File: src/rtl/ysyx_25030093_lsu_pkg.sv
// rtl/ysyx_25030093_lsu_pkg.sv - LSU operation, state and byte-mask encodings
package ysyx_25030093_pkg;

    typedef enum logic [3:0] {
        LSU_NONE = 4'd0,
        LSU_LB   = 4'd1,
        LSU_LH   = 4'd2,
        LSU_LW   = 4'd3,
        LSU_LBU  = 4'd4,
        LSU_LHU  = 4'd5,
        LSU_SB   = 4'd6,
        LSU_SH   = 4'd7,
        LSU_SW   = 4'd8
    } lsu_op_e;

    typedef enum logic [1:0] {
        ST_IDLE = 2'd0,
        ST_REQ  = 2'd1,
        ST_WAIT = 2'd2,
        ST_DONE = 2'd3
    } lsu_state_e;

    localparam logic [3:0] MASK_NONE = 4'b0000;
    localparam logic [3:0] MASK_B    = 4'b0001;
    localparam logic [3:0] MASK_H    = 4'b0011;
    localparam logic [3:0] MASK_W    = 4'b1111;

    function automatic logic is_load(input logic [3:0] op);
        return (op == LSU_LB) || (op == LSU_LH) || (op == LSU_LW) ||
               (op == LSU_LBU) || (op == LSU_LHU);
    endfunction

    function automatic logic is_store(input logic [3:0] op);
        return (op == LSU_SB) || (op == LSU_SH) || (op == LSU_SW);
    endfunction

    function automatic logic is_misaligned(input logic [3:0] op, input logic [1:0] lo);
        case (op)
            LSU_LH, LSU_LHU, LSU_SH: return lo[0];
            LSU_LW, LSU_SW:          return |lo;
            default:                 return 1'b0;
        endcase
    endfunction

endpackage

File: src/rtl/ysyx_25030093_lsu_if.sv
// rtl/ysyx_25030093_lsu_if.sv - LSU memory request/response bus
interface ysyx_25030093_lsu_if;
    logic        mem_req_valid;
    logic        mem_req_ready;
    logic        mem_wen;
    logic [31:0] mem_addr;
    logic [31:0] mem_wdata;
    logic [3:0]  mem_wmask;
    logic        mem_resp_valid;
    logic [31:0] mem_rdata;

    modport master (
        output mem_req_valid, mem_wen, mem_addr, mem_wdata, mem_wmask,
        input  mem_req_ready, mem_resp_valid, mem_rdata
    );

    modport slave (
        input  mem_req_valid, mem_wen, mem_addr, mem_wdata, mem_wmask,
        output mem_req_ready, mem_resp_valid, mem_rdata
    );
endinterface

File: src/rtl/ysyx_25030093_lsu_align.sv
// rtl/ysyx_25030093_lsu_align.sv - byte-lane mask, store replication and load extension
module ysyx_25030093_lsu_align
    import ysyx_25030093_pkg::*;
(
    input  logic [3:0]  op,
    input  logic [1:0]  addr_lo,
    input  logic [31:0] st_data,
    input  logic [31:0] rdata,
    output logic [3:0]  wmask,
    output logic [31:0] wdata,
    output logic [31:0] load_data
);
    logic [1:0]  off;
    logic [31:0] lane;

    always_comb begin
        off       = 2'b00;
        wmask     = MASK_NONE;
        wdata     = 32'd0;
        load_data = 32'd0;
        // Half and word offsets drop the low address bits, truncating misaligned accesses.
        case (op)
            LSU_LB, LSU_LBU, LSU_SB: off = addr_lo;
            LSU_LH, LSU_LHU, LSU_SH: off = {addr_lo[1], 1'b0};
            default:                 off = 2'b00;
        endcase
        lane = rdata >> {off, 3'b000};
        case (op)
            LSU_LB:  load_data = {{24{lane[7]}}, lane[7:0]};
            LSU_LBU: load_data = {24'd0, lane[7:0]};
            LSU_LH:  load_data = {{16{lane[15]}}, lane[15:0]};
            LSU_LHU: load_data = {16'd0, lane[15:0]};
            LSU_LW:  load_data = rdata;
            LSU_SB: begin
                wmask = MASK_B << off;
                wdata = {4{st_data[7:0]}};
            end
            LSU_SH: begin
                wmask = MASK_H << off;
                wdata = {2{st_data[15:0]}};
            end
            LSU_SW: begin
                wmask = MASK_W;
                wdata = st_data;
            end
            default: ;
        endcase
    end
endmodule

File: src/rtl/ysyx_25030093_lsu.sv
// rtl/ysyx_25030093_lsu.sv - LSU FSM; misaligned trap under YSYX_25030093_LSU_MISALIGN_CHK_EN
module ysyx_25030093_lsu
    import ysyx_25030093_pkg::*;
(
    input  logic                       clock,
    input  logic                       reset,
    input  logic                       in_valid,
    output logic                       in_ready,
    input  logic [3:0]                 lsu_op,
    input  logic [31:0]                ex_data,
    input  logic [31:0]                st_data,
    output logic                       out_valid,
    input  logic                       out_ready,
    output logic [31:0]                wb_data,
    output logic                       out_err,
    ysyx_25030093_lsu_if.master        mem
);
    lsu_state_e  state, state_nxt;
    logic [3:0]  op_q;
    logic [31:0] addr_q, st_q, wb_q;
    logic [3:0]  wmask;
    logic [31:0] wdata, load_data;
    logic        accept, bad_in;

    assign accept = in_valid && (state == ST_IDLE);

`ifdef YSYX_25030093_LSU_MISALIGN_CHK_EN
    logic err_q;
    assign bad_in  = is_misaligned(lsu_op, ex_data[1:0]);
    assign out_err = err_q;

    always_ff @(posedge clock) begin
        if (!reset) begin
            err_q <= 1'b0;
        end else if (accept) begin
            err_q <= bad_in;
        end
    end
`else
    assign bad_in  = 1'b0;
    assign out_err = 1'b0;
`endif

    ysyx_25030093_lsu_align u_align (
        .op        (op_q),
        .addr_lo   (addr_q[1:0]),
        .st_data   (st_q),
        .rdata     (mem.mem_rdata),
        .wmask     (wmask),
        .wdata     (wdata),
        .load_data (load_data)
    );

    always_ff @(posedge clock) begin
        if (!reset) begin
            state  <= ST_IDLE;
            op_q   <= 4'd0;
            addr_q <= 32'd0;
            st_q   <= 32'd0;
            wb_q   <= 32'd0;
        end else begin
            state <= state_nxt;
            if (accept) begin
                op_q   <= lsu_op;
                addr_q <= ex_data;
                st_q   <= st_data;
                // Stores and trapped accesses write back 0; NONE and unused opcodes pass ex_data.
                wb_q   <= (is_load(lsu_op) || is_store(lsu_op) || bad_in) ? 32'd0 : ex_data;
            end else if (state == ST_WAIT && mem.mem_resp_valid && is_load(op_q)) begin
                wb_q <= load_data;
            end
        end
    end

    always_comb begin
        state_nxt = state;
        case (state)
            ST_IDLE: if (in_valid)
                         state_nxt = ((is_load(lsu_op) || is_store(lsu_op)) && !bad_in)
                                     ? ST_REQ : ST_DONE;
            ST_REQ:  if (mem.mem_req_ready)  state_nxt = ST_WAIT;
            ST_WAIT: if (mem.mem_resp_valid) state_nxt = ST_DONE;
            ST_DONE: if (out_ready)          state_nxt = ST_IDLE;
            default: state_nxt = ST_IDLE;
        endcase
    end

    assign in_ready          = (state == ST_IDLE);
    assign out_valid         = (state == ST_DONE);
    assign wb_data           = wb_q;
    assign mem.mem_req_valid = (state == ST_REQ);
    assign mem.mem_wen       = is_store(op_q);
    assign mem.mem_addr      = {addr_q[31:2], 2'b00};
    assign mem.mem_wmask     = wmask;
    assign mem.mem_wdata     = wdata;
endmodule
File: src/flat_wrapper.sv
// flat-port wrapper written by rule: the top's interface ports become plain ports
module ysyx_25030093_lsu_flat import ysyx_25030093_pkg::*;
  (clock, reset, in_valid, in_ready, lsu_op, ex_data, st_data, out_valid, out_ready, wb_data, out_err, mem_mem_req_valid, mem_mem_wen, mem_mem_addr, mem_mem_wdata, mem_mem_wmask, mem_mem_req_ready, mem_mem_resp_valid, mem_mem_rdata);
  ysyx_25030093_lsu_if mem_i ();
  input  logic clock;
  input  logic reset;
  input  logic in_valid;
  output logic in_ready;
  input  logic [3:0] lsu_op;
  input  logic [31:0] ex_data;
  input  logic [31:0] st_data;
  output logic out_valid;
  input  logic out_ready;
  output logic [31:0] wb_data;
  output logic out_err;
  output wire logic [$bits(mem_i.mem_req_valid)-1:0] mem_mem_req_valid;
  output wire logic [$bits(mem_i.mem_wen)-1:0] mem_mem_wen;
  output wire logic [$bits(mem_i.mem_addr)-1:0] mem_mem_addr;
  output wire logic [$bits(mem_i.mem_wdata)-1:0] mem_mem_wdata;
  output wire logic [$bits(mem_i.mem_wmask)-1:0] mem_mem_wmask;
  input wire logic [$bits(mem_i.mem_req_ready)-1:0] mem_mem_req_ready;
  input wire logic [$bits(mem_i.mem_resp_valid)-1:0] mem_mem_resp_valid;
  input wire logic [$bits(mem_i.mem_rdata)-1:0] mem_mem_rdata;
  assign mem_mem_req_valid = mem_i.mem_req_valid;
  assign mem_mem_wen = mem_i.mem_wen;
  assign mem_mem_addr = mem_i.mem_addr;
  assign mem_mem_wdata = mem_i.mem_wdata;
  assign mem_mem_wmask = mem_i.mem_wmask;
  assign mem_i.mem_req_ready = mem_mem_req_ready;
  assign mem_i.mem_resp_valid = mem_mem_resp_valid;
  assign mem_i.mem_rdata = mem_mem_rdata;
  ysyx_25030093_lsu u_core (.clock(clock), .reset(reset), .in_valid(in_valid), .in_ready(in_ready), .lsu_op(lsu_op), .ex_data(ex_data), .st_data(st_data), .out_valid(out_valid), .out_ready(out_ready), .wb_data(wb_data), .out_err(out_err), .mem(mem_i));
endmodule
File: config.mk
export PLATFORM = ihp-sg13g2
export DESIGN_NAME = ysyx_25030093_lsu_flat
export DESIGN_NICKNAME = d
export VERILOG_FILES = /design/src/rtl/ysyx_25030093_lsu_pkg.sv /design/src/rtl/ysyx_25030093_lsu_if.sv /design/src/rtl/ysyx_25030093_lsu_align.sv /design/src/rtl/ysyx_25030093_lsu.sv /design/src/flat_wrapper.sv
export SDC_FILE = /design/constraint.sdc
export NUM_CORES = 1
export LEC_CHECK = 0
export BUFFER_PORTS_ARGS = -buffer_cell sg13g2_buf_1
export CAP_MARGIN = 20
export CORE_AREA = 20 20 169 209
export DETAILED_ROUTE_END_ITERATION = 10
export DIE_AREA = 0 0 189 229
export PLACE_DENSITY = 0.67
export RECOVER_POWER = 50
export SETUP_SLACK_MARGIN = 0.2
export SYNTH_ARGS = -nofsm -noshare
export SYNTH_HDL_FRONTEND = slang
export SYNTH_SLANG_ARGS = --single-unit
File: constraint.sdc
create_clock -name clock -period 1.25 [get_ports clock]
set_input_delay 0.25 -clock clock [delete_from_list [all_inputs] [get_ports clock]]
set_output_delay 0.25 -clock clock [all_outputs]
set_load 0.02 [all_outputs]
==> reports/metrics.yaml <==
drt:
  route.detailed.drc: 0
  wl_per_cell_um: 28.7
  drt_iter0_markers: 454
  drtPass1Iterations: 4
  wl_um: 34300
  viasPerCell: 5.65
  final_antenna_net_count: 0
  vias: 6738
sta:
  fin_crit_sh: 1.22
  drv_fanout: 1
  maxSlewHeadroom: 0.899
  fmax_ghz: 0.656
  setup_viol: 128
  hold_violations: 0
  layout_setup_ws_ns: -0.273
  min_period_ns: 1.52
  fin_worst_skew_ns: 0.00504
  tightest_slew_ns: 0.253
  grt_setup_unrepaired: "yes"
  finalMaxSlewViolations: 0
  hold_ws_ns: 0.122
power_and_ir_drop:
  vdd_drop_max_v: 0.0236
  p_per_area_nw_per_um2: 624
  leakagePower_nw: 791
die:
  fp.coreArea_um2: 27600
  start_util: 0.395
  num_rows: 49
  die_w_um: 189
  tapCellCount: 0
  die-height_um: 229
  die_area_um2: 43300
  ios: 211
setup_path:
  ff2ff_path_depth: 10
  r2r_slack_ns: -0.20
  reg2reg_to: "u_core.wb_data[3]"
  crit_fanout: 8
  reg2reg_from: "u_core.op_q[1]"
  worstSetupPathType: "reg -> out"
  cp.arrival_ns: 1.27
  cp.required_ns: 1.00
  startpoint_type: "flip-flop"
  cp-end-kind: "output port"
worst_hold_path:
  hold_path_depth: 3
  hold_end: "u_core.st_q[30]"
  hp-class: "in -> reg"
  min_from: "st_data[30]"
grt:
  grt_max_degree: 17
  grt_pass1_vias: 6513
  gr-total-overflow: 0
  track_usage: 0.0978
  antenna_found_initial: 0
  grt_pass1_wl_um: 47400
yosys:
  synthTopCellsByArea: "dfrbpq_1 46%, nand2_1 13%, a21oi_1 7.0%"
  syn_avg_cell_area_um2: 14.4
  synth_top_area_cell: "dfrbpq_1"
  yosysMostFrequentCell: "nand2_1"
  synth_top_area_frac: 0.459
  synth-main-ff-cell: "dfrbpq_1"
  syn_inst: 759
  ys_ff_latch: 102
  synth.distinct_cells: 37
  syn-cell-area_um2: 10900
  synth_common_cells: "197 x nand2_1, 102 x dfrbpq_1, 84 x a21oi_1, 80 x buf_1, 50 x o21ai_1"
  ys_warn_count: 1
  synth_seq_area_share: 0.459
clock_network:
  numCtsBuffers: 17
  path_clk_slew_ns: 0.03
  clk_path_buf_depth: 2
  cts_sinks: 102
  htree_levels: 4
  clkLatencyLatePin_ns: 0.30
  cts_tree: "done"
  cts_root_buf: "buf_8"
run:
  maxCapViolCount: 0
placement:
  place.gp.congestion: 0.596
  dp_hpwl_um: 25800
  place_area_um2: 13600
  portBuffers: 207
  place_ws_ns: -0.118
final_layout:
  final_cell_area_um2: 17400
  drive_above_1_share: 0.311
  final_util: 0.633
  areaGrowthSynthToFinish_pct: 60.1
  fillers: 1384
  n_antenna_cell: 0
  nets: 1285
run_status:
  status: "finished, violations left"
  violations: "max-fanout violations, negative setup slack"
[worst max-delay path by stage]
stage / from / end / slack (ns) / cells past startpoint
after floorplan: u_core.op_q[1] / u_core.wb_data[0] / -0.05 / 10
final: u_core.op_q[1] / mem_mem_wdata[4] / -0.27 / 7
after detailed placement: lsu_op[2] / u_core.wb_data[20] / -0.12 / 8
after global placement: lsu_op[2] / u_core.wb_data[25] / -0.09 / 8
after global routing: u_core.op_q[1] / mem_mem_wdata[4] / -0.34 / 7
after CTS: u_core.op_q[1] / mem_mem_wdata[2] / -0.26 / 7
[placed cells by master (no fill, tap or decap), types with 7 or more instances in the layout]
cell type	n
buf_1	269
nand2_1	110
tiehi	102
dfrbpq_1	98
nand2_2	87
buf_8	73
a21oi_2	67
o21ai_1	50
a221oi_1	42
buf_16	38
a22oi_1	37
buf_2	33
inv_2	27
inv_1	24
a21oi_1	19
nor2_1	15
nor2_2	13
mux2_1	13
and2_2	11
and2_1	7
[stage by stage]
step                      total power, mW  setup TNS [ns]  std cells
final                                10.9          -13.35       1192
after global routing                 11.3          -23.54       1192
after floorplan                      6.18          -0.313        862
after CTS                            10.1          -10.05       1167
after detailed placement             6.85           -3.71       1099
after global placement               6.83           -2.79       1099
[flip-flops by register name (all words and copies together), names as in the netlist]
signal          cells
u_core.wb_data     32
u_core.addr_q      32
u_core.st_q        32
u_core.state        2
u_core.op_q         4
[report_power, final]
group	internal, mW	switching, mW
logic	1.37	1.38
registers	4.89	0.173
clock network	1.98	1.08
total	8.25	2.63
[cell families after synthesis]
logic type,Yosys count,synth area share
AOI/OAI and AO/OA,218,0.211
xor gates and xnor gates,2,0.00267
buffers and inverters,140,0.0998
DFF,102,0.459
muxes,14,0.0233
other,2,0.00133
and+or+nand+nor,281,0.204
[layout make-up]
cell class,count,area [µm²],share of cell area
multi-input combinational,515,5560,0.319
clock buffer,22,786,0.0451
clock inverter,10,54.4,0.00312
timing repair buffer,395,4970,0.285
sequential,102,5000,0.287
inverter,43,301,0.0173
tie,105,762,0.0437
[timing repair]
| item | CTS | global route |
|---|---|---|
| setup buffers | 36 | 25 |
| pin swaps | 46 | 77 |
| hold buffers | 0 | 0 |
| endpoints found under the setup margin | 135 | 139 |
| resized for setup | 151 | 241 |
| gates cloned | 0 | 0 |
[critical path: stages (launching register included)]
cell      delay [ns]
dfrbpq_2        0.20
or2_1           0.13
nor2_2          0.06
and2_2          0.14
or2_1           0.13
buf_8           0.11
and2_2          0.12
buf_8           0.08
[metal layers]
layer / track usage / wire [µm] / up-vias
Metal1: - / - / 3397
Metal2: 0.255 / 18100 / 3092
Metal3: 0.149 / 14600 / 246
Metal4: 0.000209 / 1530 / 3
Metal5: 0 / 35 / -
Power figures use the tool's default switching activity.
